Note: the PDK is modified. The flow below ran on IHP SG13G2 with a modified .lib file, in which the cells' delays, pin capacitances and power were randomly rescaled. The results are therefore not those of the original IHP SG13G2. The other PDK files (.lef, .gds, wire RC) are unchanged.

`src/rtl/binary_to_decimal_decoder.sv`:
```
// 4-bit binary to 10-bit one-hot decimal decoder with a DEPTH-entry result FIFO.
// Out-of-range codes (10-15) produce an all-zero result flagged by dec_err and are counted.
module binary_to_decimal_decoder #(
    parameter int DEPTH = 4,
    parameter int CNT_W = 8
) (
    input  logic                     clk,
    input  logic                     rst,
    input  logic                     bin_valid,
    output logic                     bin_ready,
    input  logic [3:0]               Binary,
    output logic                     dec_valid,
    input  logic                     dec_ready,
    output logic [9:0]               Decimal,
    output logic                     dec_err,
    output logic [CNT_W-1:0]         err_count,
    output logic [$clog2(DEPTH):0]   level
);

    localparam int PW = $clog2(DEPTH);
    localparam int LW = PW + 1;

    // Handshakes: a transfer happens on a rising edge where valid and ready are both 1;
    // ready never depends on the opposite side's valid/ready, only on registered occupancy.
    logic [10:0]   mem [DEPTH];
    logic [PW-1:0] wr_ptr;
    logic [PW-1:0] rd_ptr;
    logic          push;
    logic          pop;
    logic          code_err;
    logic [9:0]    dec_onehot;

    always_comb begin
        code_err   = 1'b0;
        dec_onehot = '0;
        if (Binary > 4'd9) begin
            code_err = 1'b1;
        end else begin
            dec_onehot = 10'd1 << Binary;
        end
    end

    always_comb begin
        bin_ready = 1'b0;
        dec_valid = 1'b0;
        Decimal   = '0;
        dec_err   = 1'b0;
        if (!rst) begin
            bin_ready = (level < LW'(DEPTH));
            dec_valid = (level != '0);
        end
        // The head is masked whenever nothing valid is presented.
        if (dec_valid) begin
            Decimal = mem[rd_ptr][10:1];
            dec_err = mem[rd_ptr][0];
        end
    end

    assign push = bin_valid && bin_ready;
    assign pop  = dec_valid && dec_ready;

    always_ff @(posedge clk) begin
        if (push) begin
            mem[wr_ptr] <= {dec_onehot, code_err};
        end
    end

    // Pointers wrap naturally because DEPTH is a power of two.
    always_ff @(posedge clk) begin
        if (rst) begin
            wr_ptr    <= '0;
            rd_ptr    <= '0;
            level     <= '0;
            err_count <= '0;
        end else begin
            if (push) begin
                wr_ptr <= wr_ptr + 1'b1;
            end
            if (pop) begin
                rd_ptr <= rd_ptr + 1'b1;
            end
            case ({push, pop})
                2'b10:   level <= level + 1'b1;
                2'b01:   level <= level - 1'b1;
                default: level <= level;
            endcase
            if (push && code_err && (err_count != '1)) begin
                err_count <= err_count + 1'b1;
            end
        end
    end

endmodule

```
`config.mk`:
```
export PLATFORM = ihp-sg13g2
export DESIGN_NAME = binary_to_decimal_decoder
export DESIGN_NICKNAME = d
export VERILOG_FILES = /design/src/rtl/binary_to_decimal_decoder.sv
export SDC_FILE = /design/constraint.sdc
export NUM_CORES = 1
export LEC_CHECK = 0
export BUFFER_PORTS_ARGS = -buffer_cell sg13g2_buf_2
export CAP_MARGIN = 5
export CORE_MARGIN = 20
export CORE_UTILIZATION = 40
export DETAILED_ROUTE_END_ITERATION = 7
export LIB_FILES = /design/modified/sg13g2_stdcell_typ_1p20V_25C.lib
export PLACE_DENSITY = 0.55
export SKIP_CTS_REPAIR_TIMING = 1
export SLEW_MARGIN = 0
export SYNTH_ARGS = -nofsm -noshare
export SYNTH_HDL_FRONTEND = slang
export SYNTH_SLANG_ARGS = --single-unit
```
`constraint.sdc`:
```
create_clock -name clk -period 3.5 [get_ports clk]
set_input_delay 0.7 -clock clk [delete_from_list [all_inputs] [get_ports clk]]
set_output_delay 0.7 -clock clk [all_outputs]
set_load 0.01 [all_outputs]
```
`ihp-sg13g2_excerpts/config.mk`:
```
# Some lines of ihp-sg13g2/config.mk
# The design's config.mk overrides what is set with ?=.
export DONT_USE_CELLS += \
sg13g2_lgcp_1 \
sg13g2_sighold \
sg13g2_slgcp_1 \
sg13g2_dfrbp_2
export CORE_MARGIN ?= 17.5
export PLACE_DENSITY ?= 0.65
export MIN_ROUTING_LAYER    ?= Metal2
export MAX_ROUTING_LAYER    ?= Metal5
```
`ihp-sg13g2_excerpts/tech.lef`:
```
# Some lines of ihp-sg13g2/lef/sg13g2_tech.lef
LAYER Metal1
  TYPE ROUTING ;
  DIRECTION HORIZONTAL ;
  PITCH 0.42 ;
  WIDTH 0.16 ;
END Metal1
LAYER Metal2
  TYPE ROUTING ;
  DIRECTION VERTICAL ;
  PITCH 0.48 ;
  WIDTH 0.20 ;
END Metal2
LAYER Metal3
  TYPE ROUTING ;
  DIRECTION HORIZONTAL ;
  PITCH 0.42 ;
  WIDTH 0.20 ;
END Metal3
LAYER Metal4
  TYPE ROUTING ;
  DIRECTION VERTICAL ;
  PITCH 0.48 ;
  WIDTH 0.20 ;
END Metal4
LAYER Metal5
  TYPE ROUTING ;
  DIRECTION HORIZONTAL ;
  PITCH 0.42 ;
  WIDTH 0.20 ;
END Metal5
# Some lines of ihp-sg13g2/lef/sg13g2_stdcell.lef
SITE CoreSite
  CLASS CORE ;
  SIZE 0.48 BY 3.78 ;
END CoreSite
```
`ihp-sg13g2_excerpts/setRC.tcl`:
```
# Some lines of ihp-sg13g2/setRC.tcl
# kohm/um and pF/um, for estimates until the routed wires are extracted.
set_layer_rc -layer Metal2 -resistance 2.53519E-03 -capacitance 1.69121E-04
set_layer_rc -layer Metal3 -resistance 1.54329E-03 -capacitance 1.82832E-04
set_layer_rc -layer Metal4 -resistance 6.31424E-04 -capacitance 1.66454E-04
set_layer_rc -layer Metal5 -resistance 6.84051E-04 -capacitance 8.57431E-05
set_wire_rc -signal -resistance 2.07259E-03 -capacitance 1.73072E-04
set_wire_rc -clock -resistance 2.48603E-03 -capacitance 1.44812E-04
```
`ihp-sg13g2_excerpts/modified/cells.lib`:
```
/* modified .lib (not the original values) */
/* Excerpt of the modified library that the flow read. It holds, for a selection of cell families,
   the type with the most total area after synthesis of the first run. Some cells of the worst setup
   path after layout of the first run are included. Delay tables are given for some arcs of that
   path, cut to the rows and columns near its slews and loads. Where several tables fit an arc's
   edges, the slowest sets its delay; tables that set no delay on this path are left out. Further
   tables are examples, with their first few index points only. Everything else is left out. */
/* /design/modified/sg13g2_stdcell_typ_1p20V_25C.lib (modified) */
library (sg13g2_stdcell_typ_1p20V_25C) {
  delay_model : table_lookup;
  capacitive_load_unit (1,pf);
  leakage_power_unit : "1pW";
  time_unit : "1ns";
  voltage_unit : "1V";
  nom_voltage : 1.2;
  power_lut_template (POWER_7x7ds1) {
    variable_1 : input_transition_time;
    variable_2 : total_output_net_capacitance;
  }
  lu_table_template (TIMING_DELAY_7x7ds1) {
    variable_1 : input_net_transition;
    variable_2 : total_output_net_capacitance;
  }
  power_lut_template (passive_POWER_7x1ds1) {
    variable_1 : input_transition_time;
  }
  cell (sg13g2_a21oi_1) {
    area : 9.072;
    cell_leakage_power : 183.163;
    pin (Y) {
      direction : "output";
      function : "!((A1*A2)+B1)";
      timing () {
        related_pin : "A1";
        timing_sense : negative_unate;
        timing_type : combinational;
        cell_rise (TIMING_DELAY_7x7ds1) {
          index_1 ("0.0186, 0.0966, 0.174");
          index_2 ("0.001, 0.0234");
          values ( \
            "0.0797473, 0.303795", \
            "0.123501, 0.358975", \
            "0.147452, 0.405368" \
          );
        }
      }
    }
    pin (A1) {
      direction : "input";
      capacitance : 0.00340573;
      rise_capacitance : 0.00337409;
      fall_capacitance : 0.00343737;
    }
    pin (A2) {
      direction : "input";
      capacitance : 0.00344592;
      rise_capacitance : 0.00349828;
      fall_capacitance : 0.00339357;
    }
    pin (B1) {
      direction : "input";
      capacitance : 0.00325247;
      rise_capacitance : 0.00333214;
      fall_capacitance : 0.0031728;
    }
  }
  cell (sg13g2_and2_1) {
    area : 9.072;
    cell_leakage_power : 238.065;
    pin (X) {
      direction : "output";
      function : "(A*B)";
      timing () {
        related_pin : "B";
        timing_sense : positive_unate;
        timing_type : combinational;
        cell_fall (TIMING_DELAY_7x7ds1) {
          index_1 ("0.0186, 0.0966");
          index_2 ("0.001, 0.0234");
          values ( \
            "0.112444, 0.215876", \
            "0.17818, 0.283681" \
          );
        }
      }
    }
    pin (A) {
      direction : "input";
      capacitance : 0.00333075;
      rise_capacitance : 0.00333312;
      fall_capacitance : 0.00332837;
    }
    pin (B) {
      direction : "input";
      capacitance : 0.00332232;
      rise_capacitance : 0.00339224;
      fall_capacitance : 0.00325239;
    }
  }
  cell (sg13g2_buf_2) {
    area : 9.072;
    pin (X) {
      direction : "output";
      function : "A";
      timing () {
        related_pin : "A";
        timing_sense : positive_unate;
        timing_type : combinational;
        cell_fall (TIMING_DELAY_7x7ds1) {
          index_1 ("0.0186, 0.0966");
          index_2 ("0.001, 0.0468");
          values ( \
            "0.0592163, 0.118891", \
            "0.0944088, 0.155345" \
          );
        }
      }
    }
    pin (A) {
      direction : "input";
      capacitance : 0.00222637;
      rise_capacitance : 0.00226355;
      fall_capacitance : 0.00218919;
    }
  }
  cell (sg13g2_buf_8) {
    area : 23.5872;
    cell_leakage_power : 1087.52;
    pin (X) {
      direction : "output";
      function : "A";
    }
    pin (A) {
      direction : "input";
      capacitance : 0.00728091;
      rise_capacitance : 0.00740252;
      fall_capacitance : 0.00715931;
    }
  }
  cell (sg13g2_dfrbpq_1) {
    area : 48.9888;
    cell_leakage_power : 454.359;
    pin (Q) {
      direction : "output";
      function : "IQ";
      timing () {
        related_pin : "CLK";
        timing_sense : non_unate;
        timing_type : rising_edge;
        cell_rise (TIMING_DELAY_7x7ds1) {
          index_1 ("0.0186, 0.0966");
          index_2 ("0.108, 0.18, 0.3");
          values ( \
            "0.529289, 0.760335, 1.14523", \
            "0.57335, 0.804542, 1.19019" \
          );
        }
      }
    }
    pin (CLK) {
      direction : "input";
      capacitance : 0.00340671;
      rise_capacitance : 0.0036523;
      fall_capacitance : 0.00312018;
      internal_power () {
        rise_power (passive_POWER_7x1ds1) {
          index_1 ("0.0186, 0.0966");
          values ( \
            "0.00806416, 0.00778216" \
          );
        }
      }
    }
    pin (D) {
      direction : "input";
      capacitance : 0.00174613;
      rise_capacitance : 0.00173372;
      fall_capacitance : 0.00175856;
    }
    pin (RESET_B) {
      direction : "input";
      capacitance : 0.00625659;
      rise_capacitance : 0.00626881;
      fall_capacitance : 0.00624641;
    }
    ff (IQ,IQN) {
      clear : "RESET_B'";
      clocked_on : "CLK";
      next_state : "D";
    }
  }
  cell (sg13g2_inv_1) {
    area : 5.4432;
    cell_leakage_power : 91.9847;
    pin (Y) {
      direction : "output";
      function : "!(A)";
      timing () {
        related_pin : "A";
        timing_sense : negative_unate;
        timing_type : combinational;
        cell_rise (TIMING_DELAY_7x7ds1) {
          index_1 ("0.0186, 0.0966, 0.174");
          index_2 ("0.001, 0.0234, 0.039");
          values ( \
            "0.0310527, 0.128194, 0.193487", \
            "0.0601484, 0.192342, 0.260236", \
            "0.0746835, 0.243155, 0.318968" \
          );
        }
      }
    }
    pin (A) {
      direction : "input";
      capacitance : 0.00246601;
      rise_capacitance : 0.00251051;
      fall_capacitance : 0.00242151;
    }
  }
  cell (sg13g2_mux2_1) {
    area : 18.144;
    cell_leakage_power : 374.435;
    pin (X) {
      direction : "output";
      function : "(!S*A0)+(S*A1)";
      internal_power () {
        related_pin : "S";
        rise_power (POWER_7x7ds1) {
          index_1 ("0.0186, 0.0966, 0.174");
          index_2 ("0.001, 0.0234");
          values ( \
            "0.00735218, 0.00766047", \
            "0.0072782, 0.00757085", \
            "0.00725293, 0.00748823" \
          );
        }
      }
    }
    pin (A0) {
      direction : "input";
      capacitance : 0.00364252;
      rise_capacitance : 0.00369814;
      fall_capacitance : 0.00358688;
    }
    pin (A1) {
      direction : "input";
      capacitance : 0.00377884;
      rise_capacitance : 0.00383424;
      fall_capacitance : 0.00372344;
    }
    pin (S) {
      direction : "input";
      capacitance : 0.00661591;
      rise_capacitance : 0.00667653;
      fall_capacitance : 0.00655528;
    }
  }
  cell (sg13g2_mux4_1) {
    area : 38.1024;
    pin (X) {
      direction : "output";
      function : "(A0*(!S0*!S1))+(A1*(S0*!S1))+(A2*(!S0*S1))+(A3*(S0*S1))";
      timing () {
        related_pin : "S0";
        timing_sense : negative_unate;
        timing_type : combinational;
        when : "(A2 * !A3 * S1)";
        cell_fall (TIMING_DELAY_7x7ds1) {
          index_1 ("0.0966, 0.174, 0.3294");
          index_2 ("0.001, 0.0234");
          values ( \
            "0.255527, 0.343602", \
            "0.283057, 0.371036", \
            "0.323564, 0.411335" \
          );
        }
      }
    }
    pin (A0) {
      direction : "input";
      capacitance : 0.00364494;
      rise_capacitance : 0.0037019;
      fall_capacitance : 0.00358799;
    }
    pin (A1) {
      direction : "input";
      capacitance : 0.00361526;
      rise_capacitance : 0.00366872;
      fall_capacitance : 0.00356181;
    }
    pin (A2) {
      direction : "input";
      capacitance : 0.00364318;
      rise_capacitance : 0.00369787;
      fall_capacitance : 0.00358848;
    }
    pin (A3) {
      direction : "input";
      capacitance : 0.00372408;
      rise_capacitance : 0.00377724;
      fall_capacitance : 0.00367091;
    }
    pin (S0) {
      direction : "input";
      capacitance : 0.0108059;
      rise_capacitance : 0.0128782;
      fall_capacitance : 0.00873364;
    }
    pin (S1) {
      direction : "input";
      capacitance : 0.00657365;
      rise_capacitance : 0.00664602;
      fall_capacitance : 0.00650127;
    }
  }
  cell (sg13g2_nand2b_1) {
    area : 9.072;
    cell_leakage_power : 127.332;
    pin (Y) {
      direction : "output";
      function : "!(!A_N*B)";
      timing () {
        related_pin : "A_N";
        timing_sense : positive_unate;
        timing_type : combinational;
        cell_rise (TIMING_DELAY_7x7ds1) {
          index_1 ("0.0186, 0.0966, 0.174");
          index_2 ("0.001, 0.0234, 0.039");
          values ( \
            "0.0781349, 0.176345, 0.241626", \
            "0.128162, 0.227228, 0.29279", \
            "0.159713, 0.259684, 0.325143" \
          );
        }
      }
    }
    pin (A_N) {
      direction : "input";
      capacitance : 0.00221976;
      rise_capacitance : 0.00224938;
      fall_capacitance : 0.00219014;
    }
    pin (B) {
      direction : "input";
      capacitance : 0.00299512;
      rise_capacitance : 0.00311227;
      fall_capacitance : 0.00287797;
    }
  }
  cell (sg13g2_nor2_1) {
    area : 7.2576;
    cell_leakage_power : 106.971;
    pin (Y) {
      direction : "output";
      function : "!(A+B)";
      timing () {
        related_pin : "A";
        timing_sense : negative_unate;
        timing_type : combinational;
        cell_rise (TIMING_DELAY_7x7ds1) {
          index_1 ("0.0186, 0.0966");
          index_2 ("0.001, 0.0234, 0.039");
          values ( \
            "0.0444648, 0.183292, 0.278458", \
            "0.0695472, 0.216282, 0.311768" \
          );
        }
      }
      internal_power () {
        related_pin : "B";
        rise_power (POWER_7x7ds1) {
          index_1 ("0.0186, 0.0966, 0.174");
          index_2 ("0.001, 0.0234");
          values ( \
            "0.0015888, 0.00188597", \
            "0.00152947, 0.00170581", \
            "0.00163907, 0.00169008" \
          );
        }
      }
    }
    pin (A) {
      direction : "input";
      capacitance : 0.00377044;
      rise_capacitance : 0.0037351;
      fall_capacitance : 0.00380578;
    }
    pin (B) {
      direction : "input";
      capacitance : 0.00361963;
      rise_capacitance : 0.00371103;
      fall_capacitance : 0.00352822;
    }
  }
  cell (sg13g2_o21ai_1) {
    area : 9.072;
    cell_leakage_power : 148.169;
    pin (Y) {
      direction : "output";
      function : "!((A1+A2)*B1)";
      timing () {
        related_pin : "A1";
        timing_sense : negative_unate;
        timing_type : combinational;
        cell_rise (TIMING_DELAY_7x7ds1) {
          index_1 ("0.0186, 0.0966");
          index_2 ("0.001, 0.0234");
          values ( \
            "0.120315, 0.402529", \
            "0.171627, 0.460858" \
          );
        }
      }
    }
    pin (A1) {
      direction : "input";
      capacitance : 0.00364127;
      rise_capacitance : 0.00374131;
      fall_capacitance : 0.00354123;
    }
    pin (A2) {
      direction : "input";
      capacitance : 0.00360785;
      rise_capacitance : 0.00380974;
      fall_capacitance : 0.00340595;
    }
    pin (B1) {
      direction : "input";
      capacitance : 0.0034664;
      rise_capacitance : 0.00356359;
      fall_capacitance : 0.00336921;
    }
  }
  cell (sg13g2_or4_1) {
    area : 14.5152;
    cell_leakage_power : 111.698;
    pin (X) {
      direction : "output";
      function : "(A+B+C+D)";
      timing () {
        related_pin : "A";
        timing_sense : positive_unate;
        timing_type : combinational;
        cell_rise (TIMING_DELAY_7x7ds1) {
          index_1 ("0.0186, 0.0966");
          index_2 ("0.001, 0.0234");
          values ( \
            "0.109431, 0.222249", \
            "0.179221, 0.291791" \
          );
        }
      }
    }
    pin (A) {
      direction : "input";
      capacitance : 0.00326069;
      rise_capacitance : 0.00327729;
      fall_capacitance : 0.0032441;
    }
    pin (B) {
      direction : "input";
      capacitance : 0.00314641;
      rise_capacitance : 0.00319064;
      fall_capacitance : 0.0031022;
    }
    pin (C) {
      direction : "input";
      capacitance : 0.00310513;
      rise_capacitance : 0.00316937;
      fall_capacitance : 0.00304091;
    }
    pin (D) {
      direction : "input";
      capacitance : 0.00300169;
      rise_capacitance : 0.00313308;
      fall_capacitance : 0.00287029;
    }
  }
  cell (sg13g2_tiehi) {
    area : 7.2576;
    cell_leakage_power : 57.4854;
    pin (L_HI) {
      direction : "output";
      function : "1";
    }
  }
  cell (sg13g2_xnor2_1) {
    area : 14.5152;
    cell_leakage_power : 311.627;
    pin (Y) {
      direction : "output";
      function : "!(A^B)";
      timing () {
        related_pin : "A";
        timing_sense : non_unate;
        timing_type : combinational;
        cell_rise (TIMING_DELAY_7x7ds1) {
          index_1 ("0.0186, 0.0966, 0.174");
          index_2 ("0.001, 0.0234");
          values ( \
            "0.0902975, 0.309449", \
            "0.136017, 0.362848", \
            "0.164418, 0.408969" \
          );
        }
      }
    }
    pin (A) {
      direction : "input";
      capacitance : 0.00680237;
      rise_capacitance : 0.00684253;
      fall_capacitance : 0.00676221;
    }
    pin (B) {
      direction : "input";
      capacitance : 0.00615686;
      rise_capacitance : 0.00618263;
      fall_capacitance : 0.00613108;
    }
  }
}
```
(results with the modified .lib)
---- Word level (Yosys, flattened, before mapping) ----
Memories as Yosys holds them, arrays and structs flattened. A register that Yosys moved wholly into a read port is not among the register bits.
Index checks and enable logic that the tools add are counted.
storage, ports and cells
  input port bits ......................... 8
  memories kept ........................... 1
  register bits after elaboration ......... 15
  bits in writable memories ............... 44
operators by class
  reduce and logical (&&, ||, !) cells .... 6
  mux-type cells .......................... 11
  eq/ne operators ......................... 3
  magnitude comparators ................... 2
  shifts and indexed selects .............. 1
  $add $sub $neg .......................... 5
memory list
  name  words  width  read ports  clocked after Yosys merged registers in  write ports  line  RTL
  mem   4      11     1           1                                        1            25    logic [10:0] mem [DEPTH];
operator list
  operator              number
  $mux 10               2
  $shl 1x4->10 const A  1
  $add 8x1->8 const B   1
  $ne 8x8->1 const B    1
  $mux 1                6
  $pmux 3 s2            1
  $add 2x1->2 const B   2
  $gt 4x4->1 const B    1
  $logic_and 1x1->1     4
  $mux 2                2
  $add 3x1->3 const B   1
  $lt 3x3->1 const B    1
  $reduce_bool 3->1     1
  $sub 3x1->3 const B   1
  $eq 2x1->1 const B    1
  $eq 2x2->1 const B    1
  $reduce_bool 2->1     1

---- Longest topological paths before layout ----
Gate-level depths: netlist of the first run.
  word-level depth ........................ 5
  mapped depth ............................ 6

---- Worst setup path after synthesis of the first run ----
No wires, ideal clock.
  path kind ............................... in2out
  start ................................... in rst
  end ..................................... out Decimal[0]
  data required time ...................... 2.800 ns
  stages .................................. 4
  data arrival time ....................... 1.377 ns
  slack ................................... 1.423 ns
  path through ............................ buf_2 nor2_1 buf_1 and2_1
on the way
  cells in the longest elaborated chain, start to end .. 2
RTL lines
  what                 line  RTL
  from (decl)          8     input logic rst,
  $mux 1               48    if (!rst) begin
  named net dec_valid  12    output logic dec_valid,
  $mux 10              53    if (dec_valid) begin
  to (decl)            14    output logic [9:0] Decimal,
The timed path passes the listed nets, and every way through them passes these cells.

---- Cells and area after synthesis of the first run, for the excerpt's cell types ----
cells by type
  library cell      number  area of all instances (um^2)
  dfrbpq_1          61      2988.3
  mux2_1            48      870.9
  mux4_1            11      419.1
  nor2_1            17      123.4
  and2_1            13      117.9
  a21oi_1           10      90.7
  nand2b_1          8       72.6
  buf_8             3       70.8
  buf_2             7       63.5
  o21ai_1           7       63.5
  xnor2_1           3       43.5
  inv_1             6       32.7
  or4_1             1       14.5
  tiehi             1       7.3
  other types (15)  50      540.6
  total             246     5519.3

---- Slew, load and delay along the final worst setup path of the first run ----
Extracted parasitics: loads include the wires, and delays are computed at the effective capacitance, not at the whole load.
launch
  path kind ............................... reg2out
  launch clock arrival .................... 0.3003 ns
arcs
  library cell  arc       transitions   wire delay to the input (ns)  input slew (ns)  fanout  output load (pF)  cell delay (ns)  arrival at the output (ns)
  dfrbpq_1      CLK -> Q  rise -> rise  0.0000                        0.0296           8       0.1189            0.5687           0.8690
  buf_1         A -> X    rise -> rise  0.0017                        0.5590           4       0.0605            0.3289           1.1996
  mux4_1        S0 -> X   rise -> fall  0.0006                        0.2443           1       0.0064            0.3225           1.5227
  and2_1        B -> X    fall -> fall  0.0001                        0.0551           1       0.0036            0.1554           1.6782
  buf_2         A -> X    fall -> fall  0.0000                        0.0478           1       0.0125            0.0874           1.7657
end of the path
  data arrival time ....................... 1.7659 ns
  data required time ...................... 2.8000 ns
  slack ................................... 1.0341 ns

(results with the modified .lib)
==> run metrics, run 1 <==
CTS tree done; CP arrival 1.77 ns; syn_area_per_cell 22.44 sq um; gr usage total 0.05342; area grow syn2layout 18.97%; CTS Buf Count 17; mux share of post-synthesis cell area 0.2337; CTS max path bufs 2; power per cell area 195.3 nW/um^2; WL/cell 25.34 um; min Tclk post-route 2.466 ns; Clk pwr share 0.317; die area 24800 sq um; part of the power in combinational logic 0.085; Worst Skew 0.002474 ns; critical-path cell list buf_1 -> mux4_1 -> and2_1 -> buf_2; # Taps 0; Simple-Gate Fraction of Synth Area 0.1368; crit path launch type flip-flop; TNS Setup 0 ns; Cell Int Power 1.001 mW; Antenna diodes 0; post-DP HPWL 6.737 mm; TritonCTS Sinks 61; core area 13280 sq um; Metal4 Wirelength 31 um; DRT iter0 DRCs 83; slowest stage cell, crit path dfrbpq_1; Max Slew Vio Count 0; CTS Root Cell buf_4; Slew HR 0.7325; Final ANT Viol Nets 0; clock slew at reported path FFs 0.03 ns; Hold/Removal Path Class reg2reg; FMAX 405.5 MHz; final core utilization 0.4944; Metal3 routed WL 3.918 mm; Synth Register Bits 61; Ports 32; CP max stage delay 0.57 ns; Synth Instances 246; critical path peak fanout 8; ys flop type dfrbpq_1; failing checks fanout limit; Tcrit/Tclk final 0.7045; sequential power share 0.598; Sw Ratio 0.2195; crit end category primary output; Syn Std Cell Area 5519 sq um; Leak 466.4 nW; die extent in y 157.5 um; detailed-route DRC error count 0; initial core utilization 0.4156; first-pass GRT wire length 14.00 mm; CTS H-tree depth 4; RSZ-0062 raised after global routing no; vias per std cell 5.588; number of global-route vias before repair 2127; DR vias 1967; placement row count 30; largest net degree at the start of global routing 17; status finished with violations; largest family of logic cells by synthesized area multiplexers; GPL Wtd Cong 0.4892; max_cap viols 0; Max VDD drop 1.862 mV; XOR/XNOR share of the synthesized area 0.01052; Power Total 1.283 mW; Metal2 wire length 4.970 mm; worst hold slack 0.3710 ns; Die X 157.5 um; pins over their fanout limit 1; Seq/Total Area, Yosys 0.5414; Worst Path Required 2.80 ns; warnings from Yosys 1; compound-cell area share of the yosys netlist 0.03417; # setup viols final 0; initial antenna violation count 0; buffers added on ports 31; total global routing overflow 0; Nets 359; fraction of layout instances using a drive strength above 1 0.1591; measured slew at the worst slew-check pin 0.6706 ns; DRT Wirelength 8.919 mm; worst skew pair latency 0.30 ns; Worst Setup Path Type reg2out; Distinct cells, synth 29; Final Hold Fails 0; Pre-Repair DR Iteration Count 4; Psw 0.2815 mW
cells in the mapped netlist (2+ instances only):
library cell	instances	area, sq um
nand2b_1	8	72.58
nor2_1	17	123.4
buf_2	7	63.50
buf_1	7	50.80
nand4_1	2	21.77
and2_1	13	117.9
and4_1	2	29.03
xnor2_1	3	43.55
o21ai_1	7	63.50
nor3_1	9	81.65
a21oi_1	10	90.72
a22oi_1	2	21.70
mux2_1	48	870.9
nor4_1	3	32.66
buf_8	3	70.76
inv_1	6	32.66
nand3_1	4	36.29
nand2_1	5	36.29
nor2b_1	6	54.43
dfrbpq_1	61	2988
nor4_2	5	108.9
mux4_1	11	419.1
metal layers:
layer / part of all wire / GRT usage
Metal4: 0.0035 / 0
Metal2: 0.56 / 0.1333
Metal3: 0.44 / 0.08580
Metal5: 0 / 0
kinds of logic (layout without fill, tap and decap cells):
kind of cell    count (synthesis)  after routing
buf+inv                        24             70
mux                            59             59
xor+xnor                        4              4
compound gates                 20             20
other cells                     1             61
simple gates                   77             77
flops                          61             61
worst max-delay path, delay by kind of cell (launching register included):
kind	cells	cell delay [ns]
DFF	1	0.57
buffers and inverters	2	0.42
muxes	1	0.32
and+or+nand+nor	1	0.16
power groups by stage:
stage,Combinational (mW),Clock (mW),Sequential [mW]
floorplan,0.0952,0,0.763
global placement,0.109,0,0.773
detailed placement,0.109,0,0.774
CTS,0.110,0.423,0.768
global route,0.120,0.454,0.771
finish,0.109,0.407,0.767
final cells by class:
cell class | instances | area, sq um
fill | 764 | 6715
sequential | 61 | 2988
multi-input combinational | 160 | 2292
tie | 61 | 442.7
clock buffer | 20 | 435.5
timing repair buffer | 44 | 375.6
inverter | 6 | 32.66
final timing paths:
check | startpoint | endpoint | slack (ns) | cells after the start
worst max register to register | level[2]$_SDFFE_PP0P_ | mem[3][5]$_DFFE_PP_ | 1.58 | 4
worst min register to register | mem[3][7]$_DFFE_PP_ | mem[3][7]$_DFFE_PP_ | 0.37 | 1
worst min-delay path | mem[3][7]$_DFFE_PP_ | mem[3][7]$_DFFE_PP_ | 0.37 | 1
worst max-delay path | flip-flop | Decimal[0] | 1.03 | 4
metrics by stage:
| step | cells | worst slack [ns] | instance area, sq um |
|---|---|---|---|
| after detailed placement | 332 | 1.145 | 6131 |
| final | 352 | 1.034 | 6566 |
| after global placement | 332 | 1.142 | 6131 |
| after CTS | 352 | 1.005 | 6566 |
| after floorplan | 306 | 1.423 | 5955 |
| after global routing | 352 | 0.9315 | 6566 |
flip-flops by register name (all words and copies together) (netlist names), named ones only:
| signal | cells |
|---|---|
| level | 3 |
| err_count | 8 |
| wr_ptr | 2 |
| mem | 44 |
| rd_ptr | 2 |
placed cells by master, fill, tap and decap left out, drive strengths merged, types with 2 or more instances in the layout:
cell,instances
xnor2,3
nand2,5
and2,13
nand4,2
o21ai,7
mux2,48
inv,6
nand3,4
dfrbpq,61
tiehi,61
and4,2
nor3,9
nor2,17
mux4,11
a21oi,10
buf,64
nor2b,6
nor4,8
nand2b,8
a22oi,2
(Power assumes the default switching activity.)
==> run 2, diff against run 1 <==
clock period = 2.3 ns   (was 3.5 ns; I/O delays follow)
(results with the modified .lib)
==> run 2 against run 1 <==
Against the previous run: the run still ends with fanout limit unresolved; clock skew rose by 0.0021 ns; first-iteration DRC count rose by 4.8%; global-route usage shrank 0.15 points; setup slack worse by 0.77 ns; routed wire length shrank 3.0%; clock power grew 53%.
==> run metrics, run 2 (synthesis gave the netlist of run 1 again) <==
total global routing overflow 0; placement row count 30; power per cell area 296.2 nW/um^2; first-pass GRT wire length 13.77 mm; max_cap viols 0; DRT iter0 DRCs 87; WL/cell 24.30 um; buffers added on ports 31; vias per std cell 5.514; DR vias 1963; CTS max path bufs 2; slowest stage cell, crit path dfrbpq_1; failing checks fanout limit; largest net degree at the start of global routing 17; TNS Setup 0 ns; RSZ-0062 raised after global routing no; gr busiest metal Metal2; DRT Wirelength 8.650 mm; CP bufs+invs 2; GPL Wtd Cong 0.4880; Final ANT Viol Nets 0; Leak 463.7 nW; # setup viols final 0; Placement Setup Slack 0.4193 ns; Tcrit/Tclk final 0.8847; Max VDD drop 2.620 mV; detailed-route DRC error count 0; initial antenna violation count 0; Largest delay share family, worst path flip-flops; area grow syn2layout 19.63%; critical path peak fanout 7; Global Route Metal2 Usage 0.1241; post-route setup slack 0.2653 ns; Nets 363; post-DP HPWL 6.551 mm; Pre-Repair DR Iteration Count 4; # Taps 0; TritonCTS Sinks 61; CTS H-tree depth 4; gr usage total 0.05191; Metal3 global-route usage 0.08753; CTS Buf Count 17; worst hold slack 0.3517 ns; Regs by FF count mem: 44 flops, err_count: 8 flops, level: 3 flops; Worst Path Required 1.84 ns; critical-path cell list buf_2 -> mux4_1 -> and2_1 -> buf_2; CTS tree done; initial core utilization 0.4156; Power Total 1.956 mW; core area 13280 sq um; Ports 32; flip-flop count of the largest register after layout 44; crit end category primary output; CP arrival 1.57 ns; worst skew pair latency 0.30 ns; Antenna diodes 0; die area 24800 sq um; status finished with violations; clock slew at reported path FFs 0.03 ns; number of global-route vias before repair 2168; pins over their fanout limit 1; Final Hold Fails 0; final core utilization 0.4971; die extent in y 157.5 um; CTS Root Cell buf_4; CP max stage delay 0.41 ns; GR Util Metal4 0; Max Slew Vio Count 0; CP most frequent cell buf_2; most frequent cells in the layout dfrbpq_1 (61), tiehi (61), mux2_1 (48), buf_2 (35), nor2_1 (17); crit path launch type flip-flop; FMAX 491.5 MHz; most flop-heavy register mem; Hold/Removal Path Class in2reg; min Tclk post-route 2.035 ns; Worst Skew 0.004568 ns; Worst Setup Path Type reg2out; measured slew at the worst slew-check pin 0.5842 ns; fraction of layout instances using a drive strength above 1 0.1685; Slew HR 0.7670; Die X 157.5 um
[run 2: changes by cell type in the layout (fill, tap and decap cells not counted), sizes merged]
| cell | change |
|---|---|
| buf | +4 |
[run 2: final cells by class]
type	instances	area, sq um
fillers	772	6679
flip-flops and latches	61	2988
multi-input cells	160	2292
tie cells	61	442.7
clock buffers	20	435.5
repair buffers	48	411.9
inverters	6	32.66
[run 2: routing by layer]
| layer | share of wire | wire length [um] |
|---|---|---|
| Metal2 | 0.54 | 4667 |
| Metal3 | 0.46 | 3944 |
| Metal4 | 0.0044 | 38 |
| Metal5 | 0 | 0 |
[run 2: worst register-to-register path: stages (launching register included)]
cell and delay [ns]:
dfrbpq_1 0.28, nand2b_1 0.35, buf_1 0.20, nor4_2 0.28
and4_1 0.41, nor3_1 0.05
[run 2: path summary, 6_finish.rpt]
check	cells past startpoint	start	slack, ns	to
min reg2reg	1	mem[3][1]$_DFFE_PP_	0.37	mem[3][1]$_DFFE_PP_
max	4	flip-flop	0.27	Decimal[4]
min	2	rst	0.35	err_count[6]$_SDFFE_PP0P_
max reg2reg	5	level[2]$_SDFFE_PP0P_	0.60	err_count[6]$_SDFFE_PP0P_
[run 2: power breakdown]
group          switching [mW]  total, mW  internal [mW]
clock network           0.311      0.624          0.312
registers              0.0355       1.16           1.13
logic                  0.0858      0.169         0.0829
total                   0.433       1.96           1.52
[run 2: stage by stage]
step	instances	cell area [sq um]
2_1_floorplan	306	5955
3_3_place_gp	336	6167
3_5_place_dp	336	6167
4_1_cts	356	6603
5_1_grt	356	6603
6_report	356	6603
==> run 3, diff against run 2 <==
RECOVER_POWER = 100   (was default)
(results with the modified .lib)
==> run 3 against run 2 <==
Against the previous run: the run still ends with fanout limit unresolved; combinational power hardly changed; count of clock-buffer cells in the layout did not move; first-iteration DRC count increased by 20%; die area did not move; routed wire length shrank 0.22%; maximum frequency hardly changed; clock power about the same; via count increased by 1.1%; sequential cell count did not move; design area down 1.5%; global-route usage unchanged; core utilization shrank 0.76 points; critical endpoint unchanged.
==> run metrics, run 3 (synthesis gave the netlist of run 1 again) <==
number of global-route vias before repair 2168; WL/cell 24.24 um; Final Hold Fails 0; CTS Root Cell buf_4; Die X 157.5 um; crit end category primary output; Metal4 Wirelength 53 um; Metal3 routed WL 3.935 mm; Hold/Removal Path Class reg2reg; clock slew at reported path FFs 0.03 ns; Slew HR 0.7054; Max VDD drop 2.323 mV; final core utilization 0.4895; CTS H-tree depth 4; status finished with violations; vias per std cell 5.573; fillcell total 789; TNS Setup 0 ns; Tcrit/Tclk final 0.8850; Sw Ratio 0.2204; Worst Skew 0.004038 ns; gr usage total 0.05191; area grow syn2layout 17.78%; Metal2 wire length 4.642 mm; failing checks fanout limit; Clk pwr share 0.320; Pre-Repair DR Iteration Count 3; initial core utilization 0.4156; Worst Setup Path Type reg2out; detailed-route DRC error count 0; Leak 464.3 nW; Psw 0.4302 mW; max_cap viols 0; pins over their fanout limit 1; most frequent cells in the layout dfrbpq_1 (61), tiehi (61), mux2_1 (48), buf_1 (39), nor2_1 (17); post-DP HPWL 6.551 mm; power per cell area 300.3 nW/um^2; min Tclk post-route 2.035 ns; Antenna diodes 0; flip-flop count of the largest register after layout 44; Worst Path Required 1.84 ns; footprint of the multi-input gates 2237 sq um; total global routing overflow 0; CTS Buf Count 17; RSZ-0062 raised after global routing no; FMAX 491.3 MHz; critical path peak fanout 7; Cell Int Power 1.521 mW; crit path launch type flip-flop; DRT iter0 DRCs 104; CTS tree done; die area 24800 sq um; post-placement cell count 336; core area 13280 sq um; measured slew at the worst slew-check pin 0.7386 ns; initial antenna violation count 0; TritonCTS Sinks 61; largest net degree at the start of global routing 17; DR vias 1984; Regs by FF count mem: 44 flops, err_count: 8 flops, level: 3 flops; FF/Latch Area 2988 sq um; Final ANT Viol Nets 0; Layout Cells excl Fill 356; part of the power in combinational logic 0.085; CTS max path bufs 2; # Taps 0; Nets 363; CP arrival 1.58 ns; Max Slew Vio Count 0; buffers added on ports 31; sequential power share 0.596; die extent in y 157.5 um; most flop-heavy register mem; fraction of layout instances using a drive strength above 1 0.08146; placement row count 30; first-pass GRT wire length 13.77 mm; GPL Wtd Cong 0.4880; # setup viols final 0; worst skew pair latency 0.30 ns; Ports 32; DRT Wirelength 8.631 mm
run 3: changes by cell type in the layout (fill, tap and decap cells not counted):
cell / previous run / this run
buf_2: 35 / 9
nor4_2: 5 / 0
nor4_1: 3 / 8
buf_1: 13 / 39
run 3: layout make-up:
type                       instances  share of cell area
sequential                        61              0.4597
multi-input combinational        160              0.3441
tie                               61             0.06810
clock buffer                      20             0.06698
timing repair buffer              48             0.05610
inverter                           6            0.005024
run 3: worst paths after layout:
kind | start | end | slack [ns] | cells after the start
worst min register to register | mem[3][1]$_DFFE_PP_ | mem[3][1]$_DFFE_PP_ | 0.37 | 1
worst max-delay path | flip-flop | Decimal[4] | 0.26 | 4
worst min-delay path | mem[3][1]$_DFFE_PP_ | mem[3][1]$_DFFE_PP_ | 0.37 | 1
worst max register to register | level[2]$_SDFFE_PP0P_ | mem[0][6]$_DFFE_PP_ | 0.40 | 4
run 3: power by group through the flow:
stage | registers (mW) | clock network (mW) | logic, mW
2_1_floorplan | 1.16 | 0 | 0.145
3_3_place_gp | 1.17 | 0 | 0.169
3_5_place_dp | 1.17 | 0 | 0.170
4_1_cts | 1.16 | 0.644 | 0.172
5_1_grt | 1.17 | 0.688 | 0.185
6_report | 1.16 | 0.624 | 0.166
run 3: critical path: stages, from the launching register on:
cell and delay [ns]:
dfrbpq_1 0.41, buf_2 0.31, mux4_1 0.32, and2_1 0.15, buf_1 0.09
run 3: routing by layer:
metal / share of wire / global-route usage
Metal4: 0.0061 / 0
Metal5: 0 / 0
Metal2: 0.54 / 0.1241
Metal3: 0.46 / 0.08753
run 3: through the flow:
| stage | instance area (sq um) | setup WS (ns) | hold slack [ns] | power (mW) |
|---|---|---|---|---|
| finish | 6501 | 0.2646 | 0.3701 | 1.952 |
| global route | 6501 | 0.08387 | 0.3796 | 2.042 |
| CTS | 6603 | 0.2206 | 0.3434 | 1.979 |
| detailed placement | 6167 | 0.4193 | 0.3635 | 1.344 |
| global placement | 6167 | 0.4255 | 0.3624 | 1.342 |
| floorplan | 5955 | 0.6730 | 0.3507 | 1.306 |
